`src/rtl/multicycle_control_fsm_pkg.sv`:
```
// multicycle_control_fsm_pkg: shared opcode, ALUOp, mux-select and state constants for the multicycle sequencer
package multicycle_control_fsm_pkg;
    localparam logic [2:0] OP_JUMP   = 3'b000;
    localparam logic [2:0] OP_RTYPE  = 3'b001;
    localparam logic [2:0] OP_LW     = 3'b010;
    localparam logic [2:0] OP_SW     = 3'b011;
    localparam logic [2:0] OP_BRANCH = 3'b100;

    localparam logic [1:0] ALU_ADD   = 2'b00;
    localparam logic [1:0] ALU_SUB   = 2'b01;
    localparam logic [1:0] ALU_FUNCT = 2'b10;

    localparam logic [1:0] PC_ALU    = 2'b00;
    localparam logic [1:0] PC_ALUOUT = 2'b01;
    localparam logic [1:0] PC_JUMP   = 2'b10;

    localparam logic [1:0] SRCB_REG  = 2'b00;
    localparam logic [1:0] SRCB_ONE  = 2'b01;
    localparam logic [1:0] SRCB_IMM  = 2'b10;
    localparam logic [1:0] SRCB_BOFS = 2'b11;

    localparam logic [3:0] S_FETCH  = 4'd0;
    localparam logic [3:0] S_DECODE = 4'd1;
    localparam logic [3:0] S_JUMP   = 4'd2;
    localparam logic [3:0] S_EXEC_R = 4'd3;
    localparam logic [3:0] S_WB_R   = 4'd4;
    localparam logic [3:0] S_ADDR   = 4'd5;
    localparam logic [3:0] S_MEM_RD = 4'd6;
    localparam logic [3:0] S_WB_MEM = 4'd7;
    localparam logic [3:0] S_MEM_WR = 4'd8;
    localparam logic [3:0] S_BRANCH = 4'd9;
    localparam logic [3:0] S_TRAP   = 4'd10;
endpackage

```
`src/rtl/multicycle_control_fsm.sv`:
```
// multicycle_control_fsm: registered fetch/decode/execute/memory/writeback sequencer for the 16-bit multicycle CPU
// Ports: clock/reset_n (async active-low); opcode, zero, mem_ready in;
// pc_write, pc_src, ir_write, i_or_d, mem_read, mem_write, mem_to_reg, reg_dst,
// reg_write, alu_src_a, alu_src_b, alu_op, illegal_op, state_o out.
// Macro ILLEGAL_TRAP_EN: illegal opcodes lock the FSM in TRAP instead of acting as a NOP.
module multicycle_control_fsm
    import multicycle_control_fsm_pkg::*;
#(
    parameter int OPW = 3,
    parameter int STW = 4
) (
    input  logic           clock,
    input  logic           reset_n,
    input  logic [OPW-1:0] opcode,
    input  logic           zero,
    input  logic           mem_ready,
    output logic           pc_write,
    output logic [1:0]     pc_src,
    output logic           ir_write,
    output logic           i_or_d,
    output logic           mem_read,
    output logic           mem_write,
    output logic           mem_to_reg,
    output logic           reg_dst,
    output logic           reg_write,
    output logic           alu_src_a,
    output logic [1:0]     alu_src_b,
    output logic [1:0]     alu_op,
    output logic           illegal_op,
    output logic [STW-1:0] state_o
);
`ifdef ILLEGAL_TRAP_EN
    localparam logic [3:0] ILLEGAL_NEXT = S_TRAP;
`else
    localparam logic [3:0] ILLEGAL_NEXT = S_FETCH;
`endif

    logic [STW-1:0] r_state;
    logic [STW-1:0] w_next;
    logic           w_pc_write;
    logic           w_ir_write;
    logic           w_mem_write;
    logic           w_reg_write;
    logic           w_illegal;

    assign w_illegal = opcode > OP_BRANCH;

    always_ff @(posedge clock or negedge reset_n) begin
        if (!reset_n) r_state <= S_FETCH;
        else          r_state <= w_next;
    end

    always_comb begin
        w_next      = S_FETCH;
        w_pc_write  = 1'b0;
        w_ir_write  = 1'b0;
        w_mem_write = 1'b0;
        w_reg_write = 1'b0;
        pc_src      = PC_ALU;
        i_or_d      = 1'b0;
        mem_read    = 1'b0;
        mem_to_reg  = 1'b0;
        reg_dst     = 1'b0;
        alu_src_a   = 1'b0;
        alu_src_b   = SRCB_REG;
        alu_op      = ALU_ADD;
        illegal_op  = 1'b0;
        case (r_state)
            S_FETCH: begin
                mem_read   = 1'b1;
                alu_src_b  = SRCB_ONE;
                w_ir_write = mem_ready;
                w_pc_write = mem_ready;
                w_next     = mem_ready ? S_DECODE : S_FETCH;
            end
            S_DECODE: begin
                alu_src_b  = SRCB_BOFS;
                illegal_op = w_illegal;
                w_next     = opcode == OP_JUMP   ? S_JUMP   :
                             opcode == OP_RTYPE  ? S_EXEC_R :
                             opcode == OP_LW || opcode == OP_SW ? S_ADDR :
                             opcode == OP_BRANCH ? S_BRANCH : ILLEGAL_NEXT;
            end
            S_JUMP: begin
                w_pc_write = 1'b1;
                pc_src     = PC_JUMP;
            end
            S_EXEC_R: begin
                alu_src_a = 1'b1;
                alu_op    = ALU_FUNCT;
                w_next    = S_WB_R;
            end
            S_WB_R: begin
                reg_dst     = 1'b1;
                w_reg_write = 1'b1;
            end
            S_ADDR: begin
                alu_src_a = 1'b1;
                alu_src_b = SRCB_IMM;
                w_next    = opcode == OP_LW ? S_MEM_RD : S_MEM_WR;
            end
            S_MEM_RD: begin
                mem_read = 1'b1;
                i_or_d   = 1'b1;
                w_next   = mem_ready ? S_WB_MEM : S_MEM_RD;
            end
            S_WB_MEM: begin
                w_reg_write = 1'b1;
                mem_to_reg  = 1'b1;
            end
            S_MEM_WR: begin
                w_mem_write = 1'b1;
                i_or_d      = 1'b1;
                w_next      = mem_ready ? S_FETCH : S_MEM_WR;
            end
            S_BRANCH: begin
                alu_src_a  = 1'b1;
                alu_op     = ALU_SUB;
                pc_src     = PC_ALUOUT;
                w_pc_write = zero;
            end
`ifdef ILLEGAL_TRAP_EN
            S_TRAP: begin
                illegal_op = 1'b1;
                w_next     = S_TRAP;
            end
`endif
            default: w_next = S_FETCH;
        endcase
    end

    // Reset holds the FSM in FETCH, whose write enables follow mem_ready, so gate them explicitly
    assign pc_write  = w_pc_write & reset_n;
    assign ir_write  = w_ir_write & reset_n;
    assign mem_write = w_mem_write & reset_n;
    assign reg_write = w_reg_write & reset_n;
    assign state_o   = r_state;
endmodule
```
`config.mk`:
```
export PLATFORM = asap7
export DESIGN_NAME = multicycle_control_fsm
export DESIGN_NICKNAME = d
export VERILOG_FILES = /design/src/rtl/multicycle_control_fsm_pkg.sv /design/src/rtl/multicycle_control_fsm.sv
export SDC_FILE = /design/constraint.sdc
export NUM_CORES = 1
export LEC_CHECK = 0
export BUFFER_PORTS_ARGS = -buffer_cell BUFx2_ASAP7_75t_R
export CAP_MARGIN = 40
export CORE_AREA = 2 2 6.1 6.3
export CORNER = TC
export CTS_BUF_LIST = BUFx16f_ASAP7_75t_R
export DETAILED_ROUTE_END_ITERATION = 8
export DIE_AREA = 0 0 8.1 8.3
export HOLD_SLACK_MARGIN = 6.0
export PLACE_DENSITY = 0.75
export SLEW_MARGIN = 20
export SYNTH_ARGS = -nofsm -noshare
export SYNTH_HDL_FRONTEND = slang
export SYNTH_SLANG_ARGS = --single-unit
```
`constraint.sdc`:
```
# times in ps, capacitances in fF
create_clock -name clock -period 330 [get_ports clock]
set_input_delay 82.5 -clock clock [delete_from_list [all_inputs] [get_ports clock]]
set_output_delay 82.5 -clock clock [all_outputs]
set_load 10 [all_outputs]
```
==> results of run 1 <==
[final cells by class]
class / count / area, um^2 / share of cell area (%)
clock buffer: 3 / 0.9623 / 8.907
timing repair buffer: 33 / 2.581 / 23.89
tap: 30 / 0.8748 / 8.097
multi-input combinational: 40 / 4.287 / 39.68
tie: 4 / 0.1750 / 1.619
sequential: 4 / 1.516 / 14.04
inverter: 8 / 0.4082 / 3.779
[power groups by stage]
| stage | clock, mW | combinational, mW | sequential [mW] |
|---|---|---|---|
| after global placement | 0 | 0.172 | 0.0267 |
| after floorplan | 0 | 0.159 | 0.0214 |
| final | 0.0740 | 0.185 | 0.0215 |
| after CTS | 0.0740 | 0.178 | 0.0251 |
| after global routing | 0.0755 | 0.191 | 0.0217 |
| after detailed placement | 0 | 0.172 | 0.0266 |
[routing by layer]
metal,track usage (%),up-vias
M7,0,-
M4,1.440,18
M1,-,268
M5,2.116,0
M3,7.196,55
M2,6.108,331
M6,0,0
[cell families (layout without fill, tap and decap cells)]
logic type / after synthesis / after routing
xor gates and xnor gates: 2 / 2
and+or+nand+nor: 27 / 27
buffers and inverters: 14 / 44
other: 1 / 4
AOI/OAI and AO/OA: 11 / 11
DFF: 4 / 4
[cells in the final DEF, fill, tap and decap left out, types with 2 or more instances in the layout]
cell type    count
AND2x2           4
OA211x2          3
TIEHIx1          4
NOR2x1           4
OR3x1            2
INVx1            5
BUFx2           25
AND3x2           2
AO221x2          3
AND4x2           2
BUFx3            7
BUFx16f          3
AND4x1           3
INVx2            2
DFFASRHQNx1      4
OA21x2           2
AND3x1           6
[Yosys cell counts, types with 2 or more instances]
cell type	n	share of area, %
NOR2x1	4	5.0
AND2x2	4	5.0
OA211x2	3	5.0
OR3x1	2	2.5
DFFASRHQNx1	4	22
BUFx6f	4	8.3
AND3x2	2	2.9
OA21x2	2	2.9
INVx2	2	1.7
AND3x1	6	7.5
AND4x1	4	5.8
INVx1	5	3.1
AO221x2	3	6.9
[worst max-delay path by stage]
stage | slack (ps) | endpoint | cells past startpoint | from
floorplan | 6 | reg_write | 4 | state_o[2]
global placement | 35 | illegal_op | 4 | state_o[3]
detailed placement | 34 | illegal_op | 4 | state_o[3]
CTS | 0.07 | illegal_op | 4 | state_o[0]
global route | 5 | reg_write | 5 | state_o[1]
finish | 9 | reg_write | 5 | state_o[1]
[through the flow]
step / std cells / power [mW] / setup slack, ps
3_3_place_gp: 115 / 0.1982 / 34.65
5_1_grt: 122 / 0.2879 / 4.691
3_5_place_dp: 115 / 0.1983 / 33.83
4_1_cts: 121 / 0.2770 / 0.07366
2_1_floorplan: 62 / 0.1804 / 5.782
6_report: 122 / 0.2808 / 8.765
[worst max-delay path: cells and delay by family, from the launching register on]
kind            cells  cell delay (ps)
flops               1               62
simple gates        2               58
compound gates      1               21
buf+inv             2               62
[what timing repair did]
item                       4_1_cts  5_1_grt
setup buffers                    3        1
setup endpoints to repair        3        5
gates resized for setup          0        1
hold buffers                     0        0
==> flow_metrics.py, run 1 <==
metrics = {
    "status": {
        "status": "completed",
    },
    "timing": {
        "fin_crit_sh_pct": 97.34,
        "skew_ps": 0.6145,
        "tightest_slew_ps": 51.55,
        "setup_violations": 0,
        "rsz0062_at_grt": "no",
        "hold_viol": 0,
        "timing.hold.ws_ps": 46.40,
        "setup_tns_ps": 0,
        "min_period_ps": 321.2,
        "final-max-slew-violation-count": 0,
        "max_freq_ghz": 3.113,
        "max_slew_margin_pct": 83.89,
    },
    "worst_setup_path": {
        "slowest_delay_ps": 62,
        "start_kind": "flip-flop",
        "end_kind": "output port",
        "crit_required_ps": 248,
        "timing.rr.start": "state_o[1]",
        "crit_fanout": 5,
        "path_cells": "BUFx3 > AND2x2 > AND3x2 > OA21x2 > BUFx2",
        "path_class": "flip-flop to output port",
        "r2r-end": "state_o[2]",
        "cpMaxStageDelayCell": "DFFASRHQNx1",
        "ff2ff_setup_slack_ps": 130,
        "worstRegToRegCells": 4,
        "cp.arrival_ps": 239,
    },
    "min_path": {
        "hold_path.class": "primary input to asynchronous set/reset pin",
    },
    "floorplan": {
        "num_io_pins": 27,
        "die_h_um": 8.300,
        "die_area_um2": 67.23,
        "core_area_um2": 16.18,
        "initial_core_util_pct": 43.33,
        "die_w_um": 8.100,
        "std_cell_rows": 15,
    },
    "final_layout": {
        "largest_register_ffs": 4,
        "fin_nets": 101,
        "n_fill_cell": 103,
        "drive_gt1_share_pct": 65.22,
        "final_util_pct": 66.76,
        "syn_to_final_growth_pct": 54.05,
        "num_antenna_cells": 0,
        "postLayoutCellArea_um2": 10.80,
    },
    "synth": {
        "synth_compound_area_share_pct": 19.75,
        "netlist-cell-type-count": 27,
        "async_flop_share_pct": 100.0,
        "synth_seq_cells": 4,
        "synth_comb_area_leader": "simple AND/OR/NAND/NOR gates",
        "yosysWarnings": 1,
        "synth_area_um2": 7.013,
        "yosysSeqAreaShare_pct": 21.62,
        "avgSynthCellArea_um2": 0.1189,
        "postSynthCellCount": 59,
        "synth-xor-area-share_pct": 4.574,
        "synthAdderAreaFrac_pct": 0,
        "yosys.area_share.simple_pct": 36.59,
        "synth_ff_type": "DFFASRHQNx1",
    },
    "clock_tree": {
        "clkSlewWorstSetupHoldPaths_ps": 7,
        "clockRootBuffer": "BUFx16f",
        "htree_num_levels": 1,
        "cts_tree": "done",
        "numCtsBuffers": 3,
        "clock_path_buffers": 2,
        "clk_latency_ps": 34,
        "cts.sinks": 4,
    },
    "drt": {
        "first_pass_iters": 3,
        "highest_layer": "M5",
        "wl_per_cell_um": 1.582,
        "m4_length_um": 22,
        "route.layer.m2.wl_um": 62,
        "drc_errors": 0,
        "drt_iter0_drc": 37,
        "dr_wl_m3_um": 95,
        "vias": 672,
        "drt_wl_total_um": 193,
        "via_per_inst": 5.508,
        "antenna_left": 0,
    },
    "place": {
        "io_buffers": 26,
        "dpl_cell_area_um2": 9.419,
        "gp_congestion": 0.5167,
        "dp_hpwl_um": 155.8,
    },
    "grt": {
        "grt_max_degree": 13,
        "grt_pass1_vias": 622,
        "grt_overflow": 0,
        "grt_pass1_wl_um": 296,
        "grt_usage_pct": 3.455,
    },
    "power_and_ir_drop": {
        "power.net_switching_mw": 0.1386,
        "switching_share_pct": 49.36,
        "power_frac_comb_pct": 66.0,
        "internal_power_mw": 0.1422,
        "clkPwrFrac_pct": 26.3,
        "seqPwrFrac_pct": 7.7,
        "power_density_mw_per_mm2": 25990,
        "leakage_nw": 10.54,
        "vdd_ir_drop_max_mv": 7.611,
    },
    "run": {
        "drv_cap": 0,
    },
}
No activity file was read; power rests on OpenSTA's default activity.
==> inputs of run 2 (changes only) <==
--- a/config.mk
+++ b/config.mk
@@ -5,6 +5,7 @@
 export SDC_FILE = /design/constraint.sdc
 export NUM_CORES = 1
 export LEC_CHECK = 0
+export ABC_AREA = 1
 export BUFFER_PORTS_ARGS = -buffer_cell BUFx2_ASAP7_75t_R
 export CAP_MARGIN = 40
 export CORE_AREA = 2 2 6.1 6.3
@@ -13,7 +14,7 @@
 export DETAILED_ROUTE_END_ITERATION = 8
 export DIE_AREA = 0 0 8.1 8.3
 export HOLD_SLACK_MARGIN = 6.0
-export PLACE_DENSITY = 0.75
+export PLACE_DENSITY = 0.79
 export SLEW_MARGIN = 20
 export SYNTH_ARGS = -nofsm -noshare
 export SYNTH_HDL_FRONTEND = slang
==> run 2 against run 1 <==
Routed wire length grew 1.0%. Sequential power is 13% higher. Via count fell by 6.0%. Largest cell class unchanged.
==> flow_metrics.py, run 2 <==
metrics = {
    "grt": {
        "grt_usage_pct": 3.759,
        "grt_max_degree": 9,
        "grt_pass1_wl_um": 313,
        "grt_pass1_vias": 665,
        "grt_overflow": 0,
    },
    "drt": {
        "drt_wl_total_um": 195,
        "via_per_inst": 4.824,
        "vias": 632,
        "wl_per_cell_um": 1.489,
        "drt_iter0_drc": 2,
        "first_pass_iters": 2,
        "drc_errors": 0,
        "antenna_left": 0,
    },
    "synth": {
        "yosys.area.top_type": "DFFASRHQNx1",
        "synth_most_common_cell": "INVx1",
        "netlist-cell-type-count": 19,
        "avgSynthCellArea_um2": 0.1173,
        "async_flop_share_pct": 100.0,
        "synthTopCellsByArea": "DFFASRHQNx1, NAND2x2, NOR2x1, NAND2x1, NAND3x1",
        "yosysWarnings": 1,
        "synth_seq_cells": 4,
        "yosys-top-cells-count": "INVx1, NOR2x1, NAND2x1, NAND2x2",
        "synth_ff_type": "DFFASRHQNx1",
        "yosysSeqAreaShare_pct": 19.59,
        "postSynthCellCount": 66,
        "synth_area_um2": 7.742,
        "synth_top_cell_area_share_pct": 19.59,
    },
    "timing": {
        "setup_violations": 0,
        "hold_viol": 0,
        "timing.hold.ws_ps": 46.17,
        "setup_tns_ps": 0,
        "max_freq_ghz": 3.131,
        "tightest_slew_ps": 61.22,
        "min_period_ps": 319.4,
        "skew_ps": 0.6846,
        "rsz0062_at_grt": "no",
        "final-max-slew-violation-count": 0,
        "max_slew_margin_pct": 80.87,
        "fin_crit_sh_pct": 96.78,
    },
    "final_layout": {
        "num_antenna_cells": 0,
        "largest_register_ffs": 4,
        "n_fill_cell": 92,
        "mostFrequentLayoutCell": "BUFx2",
        "final_util_pct": 75.23,
        "final_cell_mix": "BUFx2, NOR2x1, INVx1, NAND2x1, BUFx3",
        "syn_to_final_growth_pct": 57.25,
        "fin_nets": 110,
        "register_area_um2": 1.516,
        "drive_gt1_share_pct": 51.49,
        "multi_input_area_um2": 5.380,
    },
    "power_and_ir_drop": {
        "vdd_ir_drop_max_mv": 9.198,
        "leakage_nw": 11.60,
        "power_density_mw_per_mm2": 24520,
    },
    "clock_tree": {
        "cts_hold_buf": 0,
        "cts_tree": "done",
        "cts.sinks": 4,
        "clkSlewWorstSetupHoldPaths_ps": 6,
        "clk_latency_ps": 34,
        "clockRootBuffer": "BUFx16f",
        "numCtsBuffers": 3,
        "clock_path_buffers": 2,
        "htree_num_levels": 1,
    },
    "worst_setup_path": {
        "crit_required_ps": 248,
        "path_class": "flip-flop to output port",
        "start_kind": "flip-flop",
        "cpMaxStageDelayCell": "DFFASRHQNx1",
        "cp.arrival_ps": 237,
        "timing.rr.start": "state_o[0]",
        "slowest_delay_ps": 79,
        "r2r-end": "state_o[1]",
        "crit_fanout": 5,
        "worstRegToRegCells": 5,
        "end_kind": "output port",
        "path_cells": "INVx6 > NAND2x2 > NOR2x2 > AND3x1 > BUFx3",
        "ff2ff_setup_slack_ps": 132,
    },
    "floorplan": {
        "num_io_pins": 27,
        "die_h_um": 8.300,
        "die_area_um2": 67.23,
        "core_area_um2": 16.18,
        "die_w_um": 8.100,
        "std_cell_rows": 15,
        "initial_core_util_pct": 47.84,
    },
    "min_path": {
        "hold_path.class": "primary input to asynchronous set/reset pin",
    },
    "status": {
        "status": "completed",
    },
    "run": {
        "drv_cap": 0,
    },
    "place": {
        "io_buffers": 26,
        "gp_congestion": 0.5035,
        "dp_hpwl_um": 166.6,
    },
}
==> run 2: changes by cell type in the layout (fill, tap and decap cells not counted), moves of 3 or more <==
cell / before / now
OA211x2: 3 / 0
NOR2x2: 1 / 4
AND4x1: 3 / 0
NAND2x1: 1 / 8
NAND2x2: 0 / 7
NOR2x1: 4 / 9
AND2x2: 4 / 0
NAND3x1: 0 / 4
INVx1: 5 / 8
BUFx2: 25 / 19
AO221x2: 3 / 0
==> run 2: worst max path at each step <==
stage / cells after the start / endpoint / from
3_5_place_dp: 6 / alu_src_a / state_o[0]
4_1_cts: 6 / alu_op[0] / state_o[0]
3_3_place_gp: 6 / alu_src_a / state_o[0]
2_1_floorplan: 4 / reg_write / state_o[1]
5_1_grt: 6 / alu_src_a / state_o[0]
6_report: 5 / illegal_op / state_o[0]
==> run 2: report_power, final <==
group / internal [mW] / total, mW / switching (mW)
clock: 0.0625 / 0.0737 / 0.0113
combinational: 0.0550 / 0.200 / 0.145
sequential: 0.0181 / 0.0244 / 0.00631
==> run 2: layer usage <==
metal | up-vias | share of wire, % | wire length, um | GRT usage [%]
M7 | - | 0 | 0 | 0
M6 | 0 | 0 | 0 | 0
M5 | 0 | 6.2 | 12 | 2.240
M4 | 14 | 12 | 24 | 2.220
M3 | 39 | 50 | 98 | 8.124
M2 | 311 | 30 | 59 | 5.803
M1 | 268 | - | - | -
==> run 2: what timing repair did <==
| item | 4_1_cts | 5_1_grt |
|---|---|---|
| gates resized for setup | 1 | 8 |
| setup endpoints to repair | 6 | 7 |
| pin swaps | 1 | 2 |
| gates cloned | 0 | 0 |
| setup buffers | 3 | 1 |
==> run 2: area by class of cell <==
| cell class | count | share of cell area (%) |
|---|---|---|
| multi-input cells | 47 | 44.19 |
| clock buffers | 3 | 7.904 |
| tie cells | 4 | 1.437 |
| repair buffers | 30 | 20.48 |
| inverters | 13 | 6.347 |
| well taps | 30 | 7.186 |
| flip-flops and latches | 4 | 12.46 |
==> run 2: kinds of logic (layout without fill, tap and decap cells) <==
kind of cell,after synthesis,in the layout,synth area share [%]
simple gates,38,38,55.93
compound gates,9,9,13.56
buf+inv,14,46,10.36
flops,4,4,19.59
other cells,1,4,0.5650
==> run 2: metrics by stage <==
stage                     instances  instance area (um^2)  power, mW  setup slack (ps)
after global routing            131                 12.17     0.3070             2.782
after floorplan                  69                 7.917     0.1787             2.839
final                           131                 12.17     0.2985             10.64
after CTS                       130                 11.90     0.2929             2.173
after global placement          124                 10.60     0.2097             27.27
after detailed placement        124                 10.60     0.2107             24.18
==> run 2: worst max-delay path, delay by kind of cell, from the launching register on <==
| family | cells | cell delay [ps] |
|---|---|---|
| flip-flops | 1 | 79 |
| AND/OR/NAND/NOR | 3 | 72 |
| buffers and inverters | 2 | 50 |
==> inputs of run 3 (changes only) <==
--- a/config.mk
+++ b/config.mk
@@ -6,7 +6,7 @@
 export NUM_CORES = 1
 export LEC_CHECK = 0
 export ABC_AREA = 1
-export BUFFER_PORTS_ARGS = -buffer_cell BUFx2_ASAP7_75t_R
+export BUFFER_PORTS_ARGS = -buffer_cell BUFx4_ASAP7_75t_R
 export CAP_MARGIN = 40
 export CORE_AREA = 2 2 6.1 6.3
 export CORNER = TC
==> run 3 against run 2 <==
Non-clock buffer count grew 7. Sequential share of layout area fell by 1.1 points. Critical path depth stayed put. Routed wire length is 4.1% higher. Clock power about the same. Worst hold slack better by 1.7 ps. Via count increased by 5.1%. Worst setup slack got worse by 4.7 ps. Die area is the same. Count of clock-buffer cells in the layout unchanged. Critical path type unchanged. Critical endpoint is now mem_read.
==> flow_metrics.py, run 3 (synthesis gave the netlist of run 2 again) <==
metrics = {
    "worst_setup_path": {
        "slowest_delay_ps": 80,
        "path_class": "flip-flop to output port",
        "end_kind": "output port",
        "critPathLaunch": "state_o[0]",
        "critPathBufInv": 2,
        "crit_required_ps": 248,
        "ff2ff_setup_slack_ps": 117,
        "cp.arrival_ps": 242,
        "timing.rr.start": "state_o[0]",
        "path_cells": "BUFx3 > NAND2x2 > NOR2x2 > OR2x2 > BUFx4",
        "cp_top_family": "flip-flops",
        "r2r-end": "state_o[1]",
        "cpMaxStageDelayCell": "DFFASRHQNx1",
        "start_kind": "flip-flop",
        "worstRegToRegCells": 6,
        "crit_fanout": 4,
    },
    "place": {
        "dp_hpwl_um": 168.8,
        "detailedPlace.worstSlack_ps": 26.06,
        "gp_congestion": 0.5217,
        "io_buffers": 26,
        "dp.cells": 124,
    },
    "timing": {
        "timing.hold.ws_ps": 47.91,
        "min_period_ps": 324.0,
        "max_freq_ghz": 3.086,
        "final-max-slew-violation-count": 0,
        "rsz0062_at_grt": "yes",
        "setup_ws_ps": 5.965,
        "tightest_slew_ps": 62.61,
        "setup_tns_ps": 0,
        "max_slew_margin_pct": 80.43,
        "setup_violations": 0,
        "skew_ps": 0.6824,
        "fin_crit_sh_pct": 98.19,
        "hold_viol": 0,
    },
    "clock_tree": {
        "clockRootBuffer": "BUFx16f",
        "clock_path_buffers": 2,
        "cts.sinks": 4,
        "clkSlewWorstSetupHoldPaths_ps": 7,
        "cts_tree": "done",
        "clk_latency_ps": 34,
        "cts_hold_buf": 0,
        "numCtsBuffers": 3,
        "htree_num_levels": 1,
    },
    "floorplan": {
        "die_w_um": 8.100,
        "die_area_um2": 67.23,
        "initial_core_util_pct": 47.84,
        "std_cell_rows": 15,
        "core_area_um2": 16.18,
        "num_io_pins": 27,
        "die_h_um": 8.300,
    },
    "power_and_ir_drop": {
        "power_density_mw_per_mm2": 24000,
        "leakage_nw": 13.98,
        "total_power_mw": 0.3205,
        "vdd_ir_drop_max_mv": 9.305,
    },
    "final_layout": {
        "n_fill_cell": 82,
        "fin_nets": 117,
        "mostFrequentLayoutCell": "BUFx4",
        "num_antenna_cells": 0,
        "multi_input_area_um2": 5.380,
        "syn_to_final_growth_pct": 72.50,
        "final_cells": 138,
        "drive_gt1_share_pct": 54.63,
        "largest_register_ffs": 4,
        "final_cell_mix": "BUFx4, BUFx3, NOR2x1",
        "register_area_um2": 1.516,
    },
    "drt": {
        "drc_errors": 0,
        "antenna_left": 0,
        "drt_iter0_drc": 8,
        "first_pass_iters": 2,
        "wl_per_cell_um": 1.471,
        "via_per_inst": 4.812,
        "drt_wl_total_um": 203,
        "vias": 664,
    },
    "grt": {
        "grt_max_degree": 9,
        "grt_overflow": 0,
        "grt_pass1_vias": 662,
        "grt_usage_pct": 3.759,
        "grt_pass1_wl_um": 314,
    },
    "run": {
        "drv_cap": 0,
    },
    "min_path": {
        "hold_path.class": "primary input to asynchronous set/reset pin",
    },
    "status": {
        "status": "completed",
    },
}
-- run 3: layer usage --
layer  part of all wire, %  wire length [um]  vias to the layer above  track usage [%]
M7                       0                 0                        -                0
M1                       -                 -                      282                -
M3                      50               101                       32            8.217
M4                     9.4                19                       18            1.320
M2                      34                70                      332            6.117
M6                       0                 0                        0                0
M5                     5.9                12                        0            2.676
-- run 3: timing repair --
item | 4_1_cts | 5_1_grt
setup endpoints to repair | 6 | 7
resized for setup | 0 | 1
pin swaps | 1 | 1
setup buffers | 4 | 7
-- run 3: final cells by class --
type	count	area share (%)
multi-input cells	47	40.28
repair buffers	37	27.51
flip-flops and latches	4	11.35
clock buffers	3	7.205
well taps	30	6.550
inverters	13	5.786
tie cells	4	1.310
-- run 3: worst max-delay path by stage --
stage,depth (start not counted),slack [ps],to
after floorplan,4,3,reg_write
after global placement,6,28,alu_src_a
after detailed placement,6,26,alu_src_a
after CTS,6,-1,alu_src_a
after global routing,6,-1,alu_src_a
final,5,6,mem_read
-- run 3: where the power goes --
part	internal, mW	leakage, nW	switching, mW	total, mW
clock network	0.0625	1.53	0.0115	0.0739
logic	0.0749	11.8	0.147	0.222
registers	0.0181	0.611	0.00653	0.0247
-- run 3: per-stage QoR --
stage	area [um^2]	utilization (%)
2_1_floorplan	7.917	-
3_3_place_gp	11.36	70.18
3_5_place_dp	11.36	70.18
4_1_cts	12.67	78.29
5_1_grt	13.36	82.52
6_report	13.36	82.52
